**config.mk**
```make
export PLATFORM = asap7
export DESIGN_NAME = keypad_scan
export DESIGN_NICKNAME = d
export VERILOG_FILES = /design/src/rtl/keypad_pkg.sv /design/src/rtl/keypad_event_fifo.sv /design/src/rtl/keypad_scan.sv
export SDC_FILE = /design/constraint.sdc
export NUM_CORES = 1
export LEC_CHECK = 0
export BUFFER_PORTS_ARGS = -buffer_cell BUFx2_ASAP7_75t_R
export CORE_UTILIZATION = 50
export CORNER = WC
export CTS_CLUSTER_SIZE = 8
export DETAILED_ROUTE_END_ITERATION = 16
export PLACE_DENSITY_LB_ADDON = 0.05
export SLEW_MARGIN = 20
export SYNTH_ARGS = -nofsm -noshare
export SYNTH_HDL_FRONTEND = slang
export SYNTH_SLANG_ARGS = --single-unit
```
**constraint.sdc**
```tcl
# times in ps, capacitances in fF
create_clock -name clk -period 778 [get_ports clk]
set_input_delay 77.8 -clock clk [delete_from_list [all_inputs] [get_ports clk]]
set_output_delay 77.8 -clock clk [all_outputs]
set_load 1 [all_outputs]
```
**src/rtl/keypad_pkg.sv**
```systemverilog
// Shared definitions for the keypad scanner.
//   key_w()      - key index width for a ROWS x COLS matrix
//   key_event_t  - packed FIFO entry {press, key}; key is zero-extended to MaxKeyW
//   settle_ok()  - column dwell must cover the row walk and the synchroniser
//   is_pow2()    - FIFO depth legality
package keypad_pkg;

    localparam int unsigned MaxKeyW = 8;

    typedef struct packed {
        logic               press;
        logic [MaxKeyW-1:0] key;
    } key_event_t;

    function automatic int unsigned key_w(input int unsigned rows, input int unsigned cols);
        return (rows * cols > 1) ? $clog2(rows * cols) : 1;
    endfunction

    function automatic bit settle_ok(input int unsigned settle, input int unsigned rows);
        return (settle >= rows) && (settle >= 3);
    endfunction

    function automatic bit is_pow2(input int unsigned n);
        return (n != 0) && ((n & (n - 1)) == 0);
    endfunction

endpackage

```
**src/rtl/keypad_event_fifo.sv**
```systemverilog
// Synchronous show-ahead FIFO for keypad events.
//   clk, reset      - clock, asynchronous active-low reset
//   push, push_data - write request; ignored when full unless a pop happens in the same cycle
//   pop             - read request; ignored when empty
//   pop_data        - head entry (zero while empty)
//   full, empty     - occupancy flags
module keypad_event_fifo #(
    parameter int unsigned DEPTH = 8,
    parameter int unsigned WIDTH = 9
) (
    input  logic             clk,
    input  logic             reset,
    input  logic             push,
    input  logic [WIDTH-1:0] push_data,
    input  logic             pop,
    output logic [WIDTH-1:0] pop_data,
    output logic             full,
    output logic             empty
);

    localparam int unsigned PTR_W = (DEPTH > 1) ? $clog2(DEPTH) : 1;
    localparam int unsigned CNT_W = PTR_W + 1;

    logic [PTR_W-1:0] wr_ptr_q, rd_ptr_q;
    logic [CNT_W-1:0] count_q;
    logic [WIDTH-1:0] mem_q [DEPTH];
    logic             do_push, do_pop;

    assign full     = (count_q == CNT_W'(DEPTH));
    assign empty    = (count_q == '0);
    assign do_pop   = pop && !empty;
    // A pop in the same cycle frees the slot, so a push into a full FIFO still lands.
    assign do_push  = push && (!full || do_pop);
    assign pop_data = empty ? '0 : mem_q[rd_ptr_q];

    always_ff @(posedge clk or negedge reset) begin
        if (!reset) begin
            wr_ptr_q <= '0;
            rd_ptr_q <= '0;
            count_q  <= '0;
        end else begin
            if (do_push) wr_ptr_q <= wr_ptr_q + 1'b1;
            if (do_pop)  rd_ptr_q <= rd_ptr_q + 1'b1;
            if (do_push && !do_pop)      count_q <= count_q + 1'b1;
            else if (!do_push && do_pop) count_q <= count_q - 1'b1;
        end
    end

    always_ff @(posedge clk) begin
        if (do_push) mem_q[wr_ptr_q] <= push_data;
    end

endmodule

```
**src/rtl/keypad_scan.sv**
```systemverilog
// Keypad matrix scanner with per-key debounce, event FIFO and wait-for-key handshake.
//   clk, reset           - clock, asynchronous active-low reset
//   col_drive            - one-hot column strobe
//   row_sense            - raw row lines (1 = pressed), asynchronous
//   matrix               - debounced key state, bit row*COLS + col
//   evt_valid/ready      - event FIFO handshake; evt_key/evt_press describe the head
//   evt_overflow         - sticky dropped-event flag, cleared by overflow_clr
//   wait_req             - rising edge arms a wait for the next key release
//   wait_done, wait_key  - completion pulse and the releasing key
module keypad_scan
    import keypad_pkg::*;
#(
    parameter  int unsigned ROWS          = 4,
    parameter  int unsigned COLS          = 4,
    parameter  int unsigned SETTLE_CYCLES = 8,
    parameter  int unsigned DEBOUNCE      = 3,
    parameter  int unsigned FIFO_DEPTH    = 8,
    localparam int unsigned KEY_W         = key_w(ROWS, COLS)
) (
    input  logic                 clk,
    input  logic                 reset,
    output logic [COLS-1:0]      col_drive,
    input  logic [ROWS-1:0]      row_sense,
    output logic [ROWS*COLS-1:0] matrix,
    output logic                 evt_valid,
    input  logic                 evt_ready,
    output logic [KEY_W-1:0]     evt_key,
    output logic                 evt_press,
    output logic                 evt_overflow,
    input  logic                 overflow_clr,
    input  logic                 wait_req,
    output logic                 wait_done,
    output logic [KEY_W-1:0]     wait_key
);

    localparam int unsigned NKEYS   = ROWS * COLS;
    localparam int unsigned COL_W   = (COLS > 1) ? $clog2(COLS) : 1;
    localparam int unsigned ROW_W   = (ROWS > 1) ? $clog2(ROWS) : 1;
    localparam int unsigned DWELL_W = $clog2(SETTLE_CYCLES);
    localparam int unsigned CNT_W   = $clog2(DEBOUNCE + 1);

    if (!settle_ok(SETTLE_CYCLES, ROWS)) begin : g_bad_settle
        $error("SETTLE_CYCLES must be at least max(ROWS, 3)");
    end
    if (!is_pow2(FIFO_DEPTH) || FIFO_DEPTH < 2) begin : g_bad_depth
        $error("FIFO_DEPTH must be a power of two and at least 2");
    end
    if (DEBOUNCE < 1 || KEY_W > MaxKeyW) begin : g_bad_misc
        $error("DEBOUNCE must be at least 1 and the key index must fit MaxKeyW");
    end

    // Column scan
    logic [COL_W-1:0]   col_q;
    logic [DWELL_W-1:0] dwell_q;
    logic               last_dwell;

    assign last_dwell = (dwell_q == DWELL_W'(SETTLE_CYCLES - 1));

    always_ff @(posedge clk or negedge reset) begin
        if (!reset) begin
            col_q   <= '0;
            dwell_q <= '0;
        end else if (last_dwell) begin
            dwell_q <= '0;
            col_q   <= (col_q == COL_W'(COLS - 1)) ? '0 : col_q + 1'b1;
        end else begin
            dwell_q <= dwell_q + 1'b1;
        end
    end

    always_comb begin
        col_drive        = '0;
        col_drive[col_q] = 1'b1;
    end

    // Synchroniser, column sample and the row walk that follows it
    logic [ROWS-1:0]  sync1_q, sync2_q, sample_q;
    logic [COL_W-1:0] sample_col_q;
    logic             walk_q;
    logic [ROW_W-1:0] walk_row_q;

    always_ff @(posedge clk or negedge reset) begin
        if (!reset) begin
            sync1_q      <= '0;
            sync2_q      <= '0;
            sample_q     <= '0;
            sample_col_q <= '0;
            walk_q       <= 1'b0;
            walk_row_q   <= '0;
        end else begin
            sync1_q <= row_sense;
            sync2_q <= sync1_q;
            if (last_dwell) begin
                sample_q     <= sync2_q;
                sample_col_q <= col_q;
                walk_q       <= 1'b1;
                walk_row_q   <= '0;
            end else if (walk_q) begin
                if (walk_row_q == ROW_W'(ROWS - 1)) walk_q <= 1'b0;
                else                                walk_row_q <= walk_row_q + 1'b1;
            end
        end
    end

    // Debounce: one key per cycle, so at most one flip (and one FIFO push) per cycle
    logic [NKEYS-1:0] matrix_q, matrix_d;
    logic [CNT_W-1:0] cnt_q [NKEYS];
    logic [CNT_W-1:0] cnt_d [NKEYS];
    logic [KEY_W-1:0] walk_key;
    logic             walk_smp, flip;

    always_comb begin
        matrix_d = matrix_q;
        cnt_d    = cnt_q;
        flip     = 1'b0;
        walk_key = KEY_W'(walk_row_q) * KEY_W'(COLS) + KEY_W'(sample_col_q);
        walk_smp = sample_q[walk_row_q];
        if (walk_q) begin
            if (walk_smp == matrix_q[walk_key]) begin
                cnt_d[walk_key] = '0;
            end else if (cnt_q[walk_key] == CNT_W'(DEBOUNCE - 1)) begin
                matrix_d[walk_key] = walk_smp;
                cnt_d[walk_key]    = '0;
                flip               = 1'b1;
            end else begin
                cnt_d[walk_key] = cnt_q[walk_key] + 1'b1;
            end
        end
    end

    // Event FIFO and overflow flag
    key_event_t push_evt, head_evt;
    logic       fifo_full, fifo_empty, pop;
    logic       overflow_q, overflow_d;

    assign push_evt.press = walk_smp;
    assign push_evt.key   = MaxKeyW'(walk_key);
    assign pop            = evt_valid && evt_ready;

    keypad_event_fifo #(
        .DEPTH (FIFO_DEPTH),
        .WIDTH ($bits(key_event_t))
    ) u_fifo (
        .clk       (clk),
        .reset     (reset),
        .push      (flip),
        .push_data (push_evt),
        .pop       (pop),
        .pop_data  (head_evt),
        .full      (fifo_full),
        .empty     (fifo_empty)
    );

    if (KEY_W < MaxKeyW) begin : g_unused
        logic unused_key_bits;
        assign unused_key_bits = ^head_evt.key[MaxKeyW-1:KEY_W];
    end

    // A drop wins over a coincident clear so the loss is never hidden.
    always_comb begin
        overflow_d = overflow_q;
        if (overflow_clr)                    overflow_d = 1'b0;
        if (flip && fifo_full && !pop)       overflow_d = 1'b1;
    end

    // Wait-for-release handshake; a rise that coincides with a release only arms.
    logic             wait_req_q, armed_q, armed_d, done_q, done_d;
    logic [KEY_W-1:0] wait_key_q, wait_key_d;

    always_comb begin
        armed_d    = armed_q;
        done_d     = 1'b0;
        wait_key_d = wait_key_q;
        if (wait_req && !wait_req_q) begin
            armed_d = 1'b1;
        end else if (armed_q && !wait_req) begin
            armed_d = 1'b0;
        end else if (armed_q && flip && !walk_smp) begin
            done_d     = 1'b1;
            wait_key_d = walk_key;
            armed_d    = 1'b0;
        end
    end

    always_ff @(posedge clk or negedge reset) begin
        if (!reset) begin
            matrix_q   <= '0;
            cnt_q      <= '{default: '0};
            overflow_q <= 1'b0;
            wait_req_q <= 1'b0;
            armed_q    <= 1'b0;
            done_q     <= 1'b0;
            wait_key_q <= '0;
        end else begin
            matrix_q   <= matrix_d;
            cnt_q      <= cnt_d;
            overflow_q <= overflow_d;
            wait_req_q <= wait_req;
            armed_q    <= armed_d;
            done_q     <= done_d;
            wait_key_q <= wait_key_d;
        end
    end

    assign matrix       = matrix_q;
    assign evt_valid    = !fifo_empty;
    assign evt_key      = head_evt.key[KEY_W-1:0];
    assign evt_press    = head_evt.press;
    assign evt_overflow = overflow_q;
    assign wait_done    = done_q;
    assign wait_key     = wait_key_q;

endmodule
```
### Yosys cells after proc, flatten, opt, wreduce, memory -nomap -nowiden

Memory sizes are Yosys's and may differ from the RTL's.
Index checks and enable logic that the tools add are counted.

| storage, ports and cells | value |
|---|---|
| memories kept | 1 |
| memory bits (writable) | 40 |
| input port bits | 9 |
| output and inout port bits | 32 |
| flip-flop bits (word level) | 88 |
| word-level logic and storage cells | 135 |

| operators by class | value |
|---|---|
| bitwise gates (word level) | 6 |
| add/sub/neg operators | 9 |
| muxes and demuxes | 41 |
| reduce and logical (&&, ||, !) cells | 31 |
| equality and inequality tests | 7 |
| magnitude comparators | 7 |

Memories:

| name | depth | bits a word | rd ports | clocked after memory_dff | wr ports | line | source |
|---|---|---|---|---|---|---|---|
| u_fifo.mem_q | 8 | 5 | 1 | 0 | 1 | keypad_event_fifo.sv:26 | `logic [WIDTH-1:0] mem_q [DEPTH];` |

Operator list:

| kind | number |
|---|---|
| two-way mux 32 bit | 2 |
| AND 32 bit | 1 |
| bitwise mux 32 bit | 1 |
| inverter 32 bit | 1 |
| two-way mux 1 bit | 20 |
| bitwise mux 16 bit | 1 |
| logical AND 1 bit | 14 |
| two-way mux 2 bit | 7 |
| adder 3 x 1 -> 3 bit (second input constant) | 3 |
| two-way mux 9 bit | 1 |
| binary-select mux 2 bit (select 4 bit) | 1 |
| demux 2 bit (select 4 bit) | 1 |
| logical NOT 1 bit | 8 |
| two-way mux 4 bit | 2 |
| adder 2 x 1 -> 2 bit (second input constant) | 3 |
| == test 2 bit (second input constant) | 3 |
| less-than comparator 2 x 3 -> 1 bit (second input constant) | 2 |
| AND reduction 3 bit | 2 |
| nonzero test 2 bit | 3 |
| greater-or-equal comparator 5 bit (second input constant) | 1 |
| less-than comparator 4 x 5 -> 1 bit (second input constant) | 1 |
| less-than comparator 5 x 1 -> 1 bit (second input constant) | 1 |
| inverter 4 -> 5 bit | 1 |
| adder 4 x 1 -> 4 bit (second input constant) | 1 |
| 18 further kinds | 20 |

### Depth between registers and ports, before layout

Gate-level depths: netlist of run 1.

| depth | value |
|---|---|
| depth in word-level cells | 14 |
| mapped depth | 13 |
| depth with buffers taken out | 10 |

### Cells and area by module

A second synthesis of run 1 with hierarchy kept.

| second synthesis, totals | value |
|---|---|
| cells, all modules | 941 |
| area, all modules | 124.761 um^2 |

Modules (own cells, without submodules):

| module | times used | seq. area each (um^2) | cells each | area an instance (um^2) |
|---|---|---|---|---|
| keypad_scan | 1 | 29.568 | 449 | 64.137 |
| keypad_event_fifo | 1 | 24.786 | 492 | 60.624 |

### Worst setup path after synthesis of run 1

No wires, ideal clock.

| path | value |
|---|---|
| kind | reg2reg |
| start point | reg sample_col_q[1] |
| end point | reg u_fifo.count_q[2] |
| path buffers | 3 |
| required time | 740.8 ps |
| stages on the path, launching flop included | 14 |
| arrival | 679.5 ps |
| period minus slack after synthesis | 716.7 ps |
| path slack | 61.3 ps |
| path through | DFFASRHQNx1 -> BUFx3 -> NAND2x1 -> OA211x2 -> OR3x1 -> AND3x1 -> OR4x1 -> BUFx3 -> OR4x1 -> BUFx3 -> FAx1 -> OR5x1 -> OA31x2 -> XNOR2x1 |

| on the way | value |
|---|---|
| longest elaborated chain between the ends | 13 |
| elaborated cells on any way between the ends | 18 |
| classes of those cells | 1 x add/sub; 2 x eq/ne; 9 x mux; 1 x bitwise; 5 x reduce/logical |

RTL lines:

| element | line | source |
|---|---|---|
| from (decl) | keypad_scan.sv:78 | `logic [COL_W-1:0] sample_col_q;` |
| from (signal assigned) | keypad_scan.sv:95 | `sample_col_q <= col_q;` |
| adder 4 x 2 -> 4 bit * | keypad_scan.sv:116 | `walk_key = KEY_W'(walk_row_q) * KEY_W'(COLS) + KEY_W'(sample_col_q);` |
| inverter 4 -> 5 bit (implied by the code) | keypad_scan.sv:121 | `end else if (cnt_q[walk_key] == CNT_W'(DEBOUNCE - 1)) begin` |
| binary-select mux 2 bit (select 4 bit) | keypad_scan.sv:121 |  |
| two-way mux 2 bit (implied by the code) (2 in series) | keypad_scan.sv:121 |  |
| == test 2 bit | keypad_scan.sv:121 |  |
| two-way mux 1 bit | keypad_scan.sv:121 |  |
| two-way mux 1 bit * | keypad_scan.sv:119 | `if (walk_smp == matrix_q[walk_key]) begin` |
| two-way mux 1 bit * | keypad_scan.sv:118 | `if (walk_q) begin` |
| logical AND 1 bit * | keypad_event_fifo.sv:33 | `assign do_push = push && (!full \|\| do_pop);` |
| logical NOT 1 bit | keypad_event_fifo.sv:45 | `else if (!do_push && do_pop) count_q <= count_q - 1'b1;` |
| logical AND 1 bit | keypad_event_fifo.sv:45 |  |
| nonzero test 2 bit (no line) | n/a |  |
| to (signal assigned) | keypad_event_fifo.sv:44 | `if (do_push && !do_pop) count_q <= count_q + 1'b1;` |
| to (signal assigned) | keypad_event_fifo.sv:45 |  |
| to (decl) | keypad_event_fifo.sv:25 | `logic [CNT_W-1:0] count_q;` |

Mark *: on every way between the ends. The rest lies on a longest branch, timed or not. The select of a mux whose other input is x is not followed.
A chain may end at the register's enable or synchronous reset.

### Final worst setup path of run 1

| path | value |
|---|---|
| start point | reg walk_row_q[0] |
| end point | mem u_fifo.mem_q[0][4] (netlist name) |

| on the way | value |
|---|---|
| longest elaborated chain between the ends | 12 |
| elaborated cells on any way between the ends | 17 |
| classes of those cells | 1 x add/sub; 2 x eq/ne; 12 x mux; 1 x bitwise; 1 x reduce/logical |

RTL lines:

| element | line | source |
|---|---|---|
| from (decl) | keypad_scan.sv:80 | `logic [ROW_W-1:0] walk_row_q;` |
| from (signal assigned) | keypad_scan.sv:100 | `else walk_row_q <= walk_row_q + 1'b1;` |
| adder 4 x 2 -> 4 bit | keypad_scan.sv:116 |  |
| inverter 4 -> 5 bit (implied by the code) | keypad_scan.sv:121 |  |
| binary-select mux 2 bit (select 4 bit) | keypad_scan.sv:121 |  |
| two-way mux 2 bit (implied by the code) (2 in series) | keypad_scan.sv:121 |  |
| == test 2 bit | keypad_scan.sv:121 |  |
| two-way mux 1 bit | keypad_scan.sv:121 |  |
| two-way mux 1 bit | keypad_scan.sv:119 |  |
| two-way mux 1 bit | keypad_scan.sv:118 |  |
| logical AND 1 bit | keypad_event_fifo.sv:33 |  |
| two-way mux 1 bit | keypad_event_fifo.sv:50 | `if (do_push) mem_q[wr_ptr_q] <= push_data;` |
| two-way mux 1 bit (implied by the code) | keypad_event_fifo.sv:50 |  |
| to (decl) | keypad_event_fifo.sv:26 |  |

Parallel ways exist; a longest one is shown, timed or not. The select of a mux whose other input is x is not followed.

==> results of run 1 <==
-- power by group --
| group | internal [mW] | switching, mW |
|---|---|---|
| sequential | 0.130 | 0.00683 |
| clock | 0.127 | 0.0614 |
| combinational | 0.0433 | 0.0401 |
-- area by class of cell --
cell class	count	area, um2
clock buffers	26	5.88
repair buffers	79	5.92
well taps	102	2.97
flip-flops and latches	128	45.0
clock inverters	6	0.379
multi-input cells	451	46.6
fillers	1041	79.1
tie cells	88	3.85
inverters	65	2.87
-- path summary, 6_finish.rpt --
kind	startpoint	to	slack [ps]	depth (start not counted)
worst max-delay path	walk_row_q[0]	u_fifo.mem_q[0][4]	26	10
worst min-delay path	reset	u_fifo.count_q[0]	6	2
worst max register to register	walk_row_q[0]	u_fifo.mem_q[0][4]	26	10
worst min register to register	sync1_q[3]	sync2_q[3]	61	1
max in group asynchronous	reset	cnt_q[16]	571	3
min in group clk	row_sense[1]	sync1_q[1]	8	3
-- registers in the layout, indices dropped and copies added, names as in the netlist, 3 cells and up --
signal and cells:
u_fifo.mem_q 40, cnt_q 32, matrix 16, sample_q 4
sync1_q 4, sync2_q 4, u_fifo.count_q 4, wait_key 4
dwell_q 3, u_fifo.rd_ptr_q 3, u_fifo.wr_ptr_q 3
-- critical path, stage by stage (launching register included) --
cell and delay, ps:
DFFASRHQNx1 106, INVx1 81, OA211x2 91, OR3x1 61, AND3x1 40, OR4x1 66, BUFx2 55, OR3x1 67
BUFx6f 52, NOR2x1 52, OA21x2 47
-- metrics by stage --
stage               power [mW]  instance area, um2  utilization
floorplan                0.207                 102            -
global placement         0.224                 106        0.551
detailed placement       0.224                 106        0.551
CTS                      0.412                 113        0.588
global route             0.423                 113        0.589
finish                   0.410                 113        0.589
-- per-layer routing --
metal	global-route usage	share of wire	vias up	routed length, um
M1	-	-	2562	-
M2	0.229	0.39	3765	790
M3	0.199	0.52	321	1040
M4	0.0213	0.073	47	147
M5	0.0240	0.019	0	39
M6	0	0	0	0
M7	0	0	-	0
-- kinds of logic after synthesis --
group	Yosys count
AO/OA/AOI/OAI	198
adder cells (fa/ha/maj)	1
XOR/XNOR	9
AND/OR/NAND/NOR	243
other	1
buffers and inverters	114
flip-flops	128
-- placed cells by master, fill, tap and decap left out, types with 4 or more instances in the layout --
| master | netlist | layout |
|---|---|---|
| OA21x2 | 90 | 90 |
| OR2x2 | 15 | 15 |
| DFFASRHQNx1 | 88 | 88 |
| BUFx10 | 0 | 18 |
| OAI21x1 | 27 | 27 |
| DFFHQNx1 | 40 | 40 |
| AND4x1 | 9 | 9 |
| NOR2x1 | 18 | 18 |
| INVx3 | 0 | 4 |
| TIEHIx1 | 1 | 88 |
| AO21x1 | 9 | 9 |
| AND5x1 | 6 | 6 |
| BUFx24 | 0 | 4 |
| AND2x2 | 23 | 23 |
| OR4x1 | 24 | 24 |
| AND3x1 | 10 | 10 |
| OA211x2 | 35 | 35 |
| BUFx3 | 10 | 4 |
| BUFx2 | 36 | 73 |
| XNOR2x2 | 7 | 7 |
| AO211x2 | 4 | 4 |
| AOI21x1 | 22 | 22 |
| INVx1 | 63 | 65 |
| OR3x1 | 45 | 45 |
| NAND2x1 | 87 | 87 |
-- timing repair --
action,CTS,global route
endpoints found under the setup margin,0,1
hold endpoints to repair,23,2
hold buffers,13,2
gates resized for setup,0,2
==> impl_metrics.yaml, run 1 <==
worst_setup_path:
  critPathMaxFanout: 23
  cp.required_ps: 877
  worst_setup_path_end_kind: "flop"
  worstSetupStartpointType: "flop"
  critPathKind: "reg2reg"
  cp.arrival_ps: 851
synthesis:
  synth_top_cell_area_share: 0.339
  avgSynthCellArea_um2: 0.142
  synthTopCellsByCount: "90 x OA21x2, 88 x DFFASRHQNx1, 87 x NAND2x1, 63 x INVx1, 45 x OR3x1"
  synth_top_cell_by_area: "DFFASRHQNx1"
  syn_area_um2: 98.4
  synthAdderAreaFrac: 0.00207
  synth_comb_area_leader: "compound AO/OA/AOI/OAI gates"
  async_reset_ff_frac: 0.688
  synthCells: 694
  synth.area.top_cells: "DFFASRHQNx1 34%, DFFHQNx1 12%, OA21x2 9.3%"
  ys_seq_area_frac: 0.457
  ys.warnings.count: 1
  synth-xor-area-share: 0.0148
  synth_compound_area_frac: 0.231
  yosys.area_share.simple: 0.226
  synth_seq_cells: 128
  synthFlopType: "DFFASRHQNx1"
  yosysUniqueCellTypes: 36
  yosysMostFrequentCell: "OA21x2"
layout:
  drive_gt1_frac: 0.348
  synthToLayoutAreaGrowth_pct: 15.3
  fin_nets: 840
  num_antenna_cells: 0
  finalNonFillerCells: 945
routing:
  drt_iter0_drc: 125
  first_pass_iters: 3
  antenna_left: 0
  via_per_inst: 7.08
  totalWireLength_um: 2020
  avgRoutedWirePerCell_um: 2.14
  vias: 6695
  drc_errors: 0
grt:
  grt_overflow_total: 0
  first_global_vias: 6199
  grt_usage: 0.0971
  grt_pass1_wl_um: 3210
  grt_max_degree: 50
die:
  num_rows: 51
  start_util: 0.511
  io_pins: 41
  die_w_um: 16.0
  fp.coreArea_um2: 193
  fp.dieH_um: 16.0
  die-area_um2: 257
pwr:
  leakage_nw: 1340
  irDropWorstVdd_mv: 1.60
  powerDensity_mw_per_mm2: 3610
placed_design:
  portBuffers: 40
  place.gp.congestion: 0.584
  dpl.hpwl_um: 1440
  dp.cells: 898
  pre_cts_ws_ps: 27.0
timing:
  tightest_slew_ps: 207
  finalHoldViolations: 0
  fin_skew_ps: 9.09
  fin_crit_sh: 0.967
  grt_setup_unrepaired: "no"
  maxSlewViolCount: 0
  hold-worst-slack_ps: 6.04
  fin_crit_ps: 752
  setup_viol: 0
  fmax_mhz: 1330
  tns_ps: 0
  slew_headroom: 0.354
  fin_ws_ps: 25.6
clock_tree:
  cts_num_sinks: 128
  cts_max_level: 4
  tritoncts: "done"
  root_buffer: "BUFx4"
  cts_buffer_depth: 2
  clkTransAtPathRegs_ps: 22
  cts_setup_buffers: 0
  worstSkewPairLatency_ps: 123
  cts_buffers: 17
worst_hold_path:
  hp-class: "in2async"
outcome:
  status: "finished clean"
job:
  maxCapViolCount: 0
No activity file was read; power rests on OpenSTA's default activity.
==> run 2: changes to the inputs <==
SETUP_SLACK_MARGIN = 50.0   (was not set)
==> run 2 against run 1 <==
Effect of this change: sequential share of layout area decreased by 0.29 points; wire length is 0.15% higher; clock power hardly changed; global-route usage hardly changed; flip-flop and latch count did not move; combinational power about the same; first-iteration DRC count decreased by 0.80%; cell count up 0.42%; total power rose by 0.16%; largest power group unchanged.
==> impl_metrics.yaml, run 2 (same netlist as run 1, synthesis figures left out) <==
die:
  num_rows: 51
  die-area_um2: 257
  io_pins: 41
  start_util: 0.511
  fp.dieH_um: 16.0
  die_w_um: 16.0
  fp.coreArea_um2: 193
clock_tree:
  cts_max_level: 4
  clkTransAtPathRegs_ps: 23
  root_buffer: "BUFx4"
  cts_buffers: 17
  worstSkewPairLatency_ps: 125
  tritoncts: "done"
  cts_num_sinks: 128
  cts_buffer_depth: 2
timing:
  maxSlewViolCount: 0
  tightest_slew_ps: 220
  fmax_mhz: 1410
  hold-worst-slack_ps: 2.53
  fin_crit_sh: 0.913
  grt_setup_unrepaired: "no"
  finalHoldViolations: 0
  setup_viol: 0
  fin_skew_ps: 10.1
  tns_ps: 0
  slew_headroom: 0.313
  fin_crit_ps: 710
pwr:
  leakage_nw: 1370
  irDropWorstVdd_mv: 1.61
  powerDensity_mw_per_mm2: 3590
  combPwrFrac: 0.206
  seqPwrFrac: 0.334
  finalPower_uw: 410
  p_int_uw: 300
  switchingPower_uw: 109
  clock_power_share: 0.460
  power.share.switching: 0.265
routing:
  via_per_inst: 7.12
  avgRoutedWirePerCell_um: 2.13
  drt_iter0_drc: 124
  first_pass_iters: 3
  antenna_left: 0
  totalWireLength_um: 2020
  vias: 6761
  drc_errors: 0
grt:
  first_global_vias: 6214
  grt_pass1_wl_um: 3220
  grt_usage: 0.0972
  grt_max_degree: 50
  grt_overflow_total: 0
placed_design:
  dpl.hpwl_um: 1440
  portBuffers: 40
  placed_area_um2: 106
  place.gp.congestion: 0.584
worst_setup_path:
  worstSetupStartpointType: "flop"
  crit_family: "simple AND/OR/NAND/NOR gates"
  r2r-end: "u_fifo.mem_q[2][4]"
  critPathMaxFanout: 16
  critPathMaxStageDelay_ps: 93
  critPathKind: "reg2reg"
  worst_setup_path_end_kind: "flop"
  reg2reg_from: "sample_col_q[1]"
  cp.arrival_ps: 824
  slowest_stage: "DFFASRHQNx1"
  reg2reg_setup_slack_ps: 68
  cp.required_ps: 891
  crit_chain: "BUFx6f > BUFx6f > AND2x2 > AO21x1 > OA211x2 > AO21x1 > OR5x1 > BUFx2 > OR3x1 > BUFx2 > OR2x2 > OA21x2"
  cp_num_buf_inv: 4
  reg2reg_depth: 12
worst_hold_path:
  hp-class: "in2async"
layout:
  largest_reg_flops: 40
  num_antenna_cells: 0
  top_register: "u_fifo.mem_q"
  synthToLayoutAreaGrowth_pct: 16.1
  multiInputGateArea_um2: 46.8
  drive_gt1_frac: 0.354
  ff_latch_area_um2: 45.0
  final_common_cell: "OA21x2"
  fin_nets: 844
  fillCellCount: 1040
  final_cell_mix: "90 x OA21x2, 88 x DFFASRHQNx1, 88 x TIEHIx1"
  fin_area_um2: 114
  final_util: 0.593
job:
  maxCapViolCount: 0
outcome:
  status: "finished clean"
[run 2: worst max-delay path by stage]
stage	from	end	slack, ps	depth (start not counted)
after floorplan	sample_col_q[1]	u_fifo.count_q[2]	61	13
after global placement	sample_col_q[1]	u_fifo.mem_q[0][4]	35	11
after detailed placement	sample_col_q[1]	u_fifo.mem_q[0][4]	27	11
after CTS	sample_col_q[1]	u_fifo.mem_q[2][4]	53	11
after global routing	sample_col_q[1]	u_fifo.mem_q[2][4]	54	12
final	sample_col_q[1]	u_fifo.mem_q[2][4]	68	12
[run 2: per-stage QoR]
stage / cells / setup WS, ps
after floorplan: 781 / 61.3
after global placement: 898 / 35.4
after detailed placement: 898 / 27.0
after CTS: 944 / 53.0
after global routing: 949 / 54.3
final: 949 / 67.6
[run 2: cell type report]
type,count,share of cell area
repair buffers,83,0.0569
flip-flops and latches,128,0.394
inverters,65,0.0255
tie cells,88,0.0337
multi-input cells,451,0.409
well taps,102,0.0260
clock inverters,6,0.00332
clock buffers,26,0.0514
[run 2: worst register-to-register path: stages (launching register included)]
cell and delay (ps):
DFFASRHQNx1 93, BUFx6f 41, BUFx6f 37, AND2x2 40
AO21x1 32, OA211x2 49, AO21x1 38, OR5x1 79
BUFx2 63, OR3x1 70, BUFx2 58, OR2x2 58
OA21x2 42
[run 2: power groups by stage]
stage	clock network [mW]	registers [mW]	logic [mW]
finish	0.189	0.137	0.0846
CTS	0.190	0.137	0.0847
global placement	0	0.140	0.0835
global route	0.196	0.138	0.0892
detailed placement	0	0.140	0.0838
floorplan	0	0.138	0.0696
[run 2: routing by layer]
layer	wire, um	global-route usage	vias up
M6	0	0	0
M3	1050	0.200	321
M5	39	0.0240	0
M2	783	0.228	3817
M1	-	-	2570
M4	153	0.0213	53
M7	0	0	-
[run 2: timing repair]
action,in CTS,in global routing
setup buffers,1,3
endpoints found under the hold margin,23,2
hold buffers,13,2
resized for setup,6,10
endpoints found under the setup margin,37,37
==> run 3: changes to the inputs <==
CTS_CLUSTER_SIZE = 20   (was 8)
RECOVER_POWER = 25   (was not set)
==> run 3 against run 2 <==
Effect of this change: first-iteration DRC count fell by 14%; fmax rose by 0.33%; worst hold slack improved by 5.2 ps; the run now ends with max-slew violations unresolved; worst setup slack improved by 2.3 ps; die area did not move.
==> impl_metrics.yaml, run 3 (same netlist as run 1, synthesis figures left out) <==
grt:
  first_global_vias: 6214
  grt_pass1_wl_um: 3220
  grt_usage: 0.0972
  grt_overflow_total: 0
  grt_max_degree: 50
timing:
  grt_setup_unrepaired: "no"
  setup_viol: 0
  finalHoldViolations: 0
  fin_crit_sh: 0.910
  tns_ps: 0
  fmax_mhz: 1410
  fin_crit_ps: 708
  hold-worst-slack_ps: 7.72
  maxSlewViolCount: 50
  fin_ws_ps: 69.9
  tightest_slew_ps: 366
  fin_skew_ps: 9.69
  slew_headroom: -0.144
layout:
  final_cell_mix: "90 x OA21x2, 88 x DFFASRHQNx1, 88 x TIEHIx1"
  synthToLayoutAreaGrowth_pct: 16.1
  num_antenna_cells: 0
  fin_nets: 844
  final_common_cell: "OA21x2"
  fillCellCount: 1042
  finalNonFillerCells: 949
  largest_reg_flops: 40
  drive_gt1_frac: 0.354
  top_register: "u_fifo.mem_q"
placed_design:
  place.gp.congestion: 0.584
  dpl.hpwl_um: 1440
  dp.cells: 898
  pre_cts_ws_ps: 27.0
  portBuffers: 40
die:
  fp.coreArea_um2: 193
  die-area_um2: 257
  io_pins: 41
  fp.dieH_um: 16.0
  start_util: 0.511
  die_w_um: 16.0
  num_rows: 51
worst_setup_path:
  critPathMaxFanout: 16
  worstSetupStartpointType: "flop"
  cp.required_ps: 891
  crit_chain: "BUFx6f > BUFx6f > AND2x2 > AO21x1 > OA211x2 > AO21x1 > OR5x1 > BUFx2 > OR3x1 > BUFx2 > OR2x2 > OA21x2"
  slowest_stage: "DFFASRHQNx1"
  critPathKind: "reg2reg"
  cp.arrival_ps: 821
  worst_setup_path_end_kind: "flop"
  critPathMaxStageDelay_ps: 93
pwr:
  combPwrFrac: 0.206
  p_int_uw: 300
  switchingPower_uw: 109
  clock_power_share: 0.460
  power.share.switching: 0.265
  finalPower_uw: 410
  leakage_nw: 1360
  irDropWorstVdd_mv: 1.60
  seqPwrFrac: 0.334
  powerDensity_mw_per_mm2: 3590
clock_tree:
  root_buffer: "BUFx4"
  cts_buffers: 17
  worstSkewPairLatency_ps: 124
  clkTransAtPathRegs_ps: 22
  cts_buffer_depth: 2
  cts_num_sinks: 128
  cts_max_level: 4
  tritoncts: "done"
worst_hold_path:
  hp-class: "in2reg"
routing:
  drt_iter0_drc: 107
  antenna_left: 0
  vias: 6755
  drc_errors: 0
  first_pass_iters: 4
  totalWireLength_um: 2020
  via_per_inst: 7.12
  avgRoutedWirePerCell_um: 2.13
outcome:
  status: "complete, but fails checks"
  violations: "max-slew violations"
job:
  maxCapViolCount: 0
## run 3: timing repair
item | 4_1_cts | 5_1_grt
gates cloned | 0 | 0
setup buffers | 1 | 3
gates resized for setup | 6 | 10
hold buffers | 13 | 2
hold endpoints to repair | 23 | 2
endpoints found under the setup margin | 37 | 37
## run 3: path summary, 6_finish.rpt
kind | start | endpoint | slack, ps | depth (start not counted)
worst min register to register | sync1_q[3] | sync2_q[3] | 61 | 1
max in group asynchronous | reset | cnt_q[16] | 456 | 3
worst min-delay path | row_sense[1] | sync1_q[1] | 8 | 3
min in group asynchronous | reset | u_fifo.count_q[0] | 41 | 2
worst max register to register | sample_col_q[1] | u_fifo.mem_q[2][4] | 70 | 12
worst max-delay path | sample_col_q[1] | u_fifo.mem_q[2][4] | 70 | 12
## run 3: power groups by stage
stage / logic (mW) / registers, mW / clock network, mW
6_report: 0.0843 / 0.137 / 0.189
5_1_grt: 0.0892 / 0.138 / 0.196
3_3_place_gp: 0.0835 / 0.140 / 0
4_1_cts: 0.0847 / 0.137 / 0.190
3_5_place_dp: 0.0838 / 0.140 / 0
2_1_floorplan: 0.0696 / 0.138 / 0
## run 3: layout make-up
class	count	area (um2)	area share
tie	88	3.85	0.0337
tap	102	2.97	0.0260
sequential	128	45.0	0.394
clock inverter	6	0.379	0.00332
multi-input combinational	451	46.8	0.409
inverter	65	2.92	0.0255
clock buffer	26	5.88	0.0514
timing repair buffer	83	6.46	0.0565
## run 3: stage by stage
stage,instance area [um2],util
after detailed placement,106,0.551
after CTS,114,0.589
after floorplan,102,-
after global routing,114,0.593
final,114,0.593
after global placement,106,0.551
## run 3: routing by layer
layer  vias to the layer above  wire, um  track usage
M7                           -         0            0
M6                           0         0            0
M5                           0        38       0.0240
M4                          47       156       0.0213
M3                         356      1050        0.200
M2                        3782       773        0.228
M1                        2570         -            -
## run 3: critical path: cells and delay by family (launching register included)
kind	cells	cell delay, ps
AOI/OAI and AO/OA	4	160
buffers and inverters	4	198
DFF	1	93
and+or+nand+nor	4	239
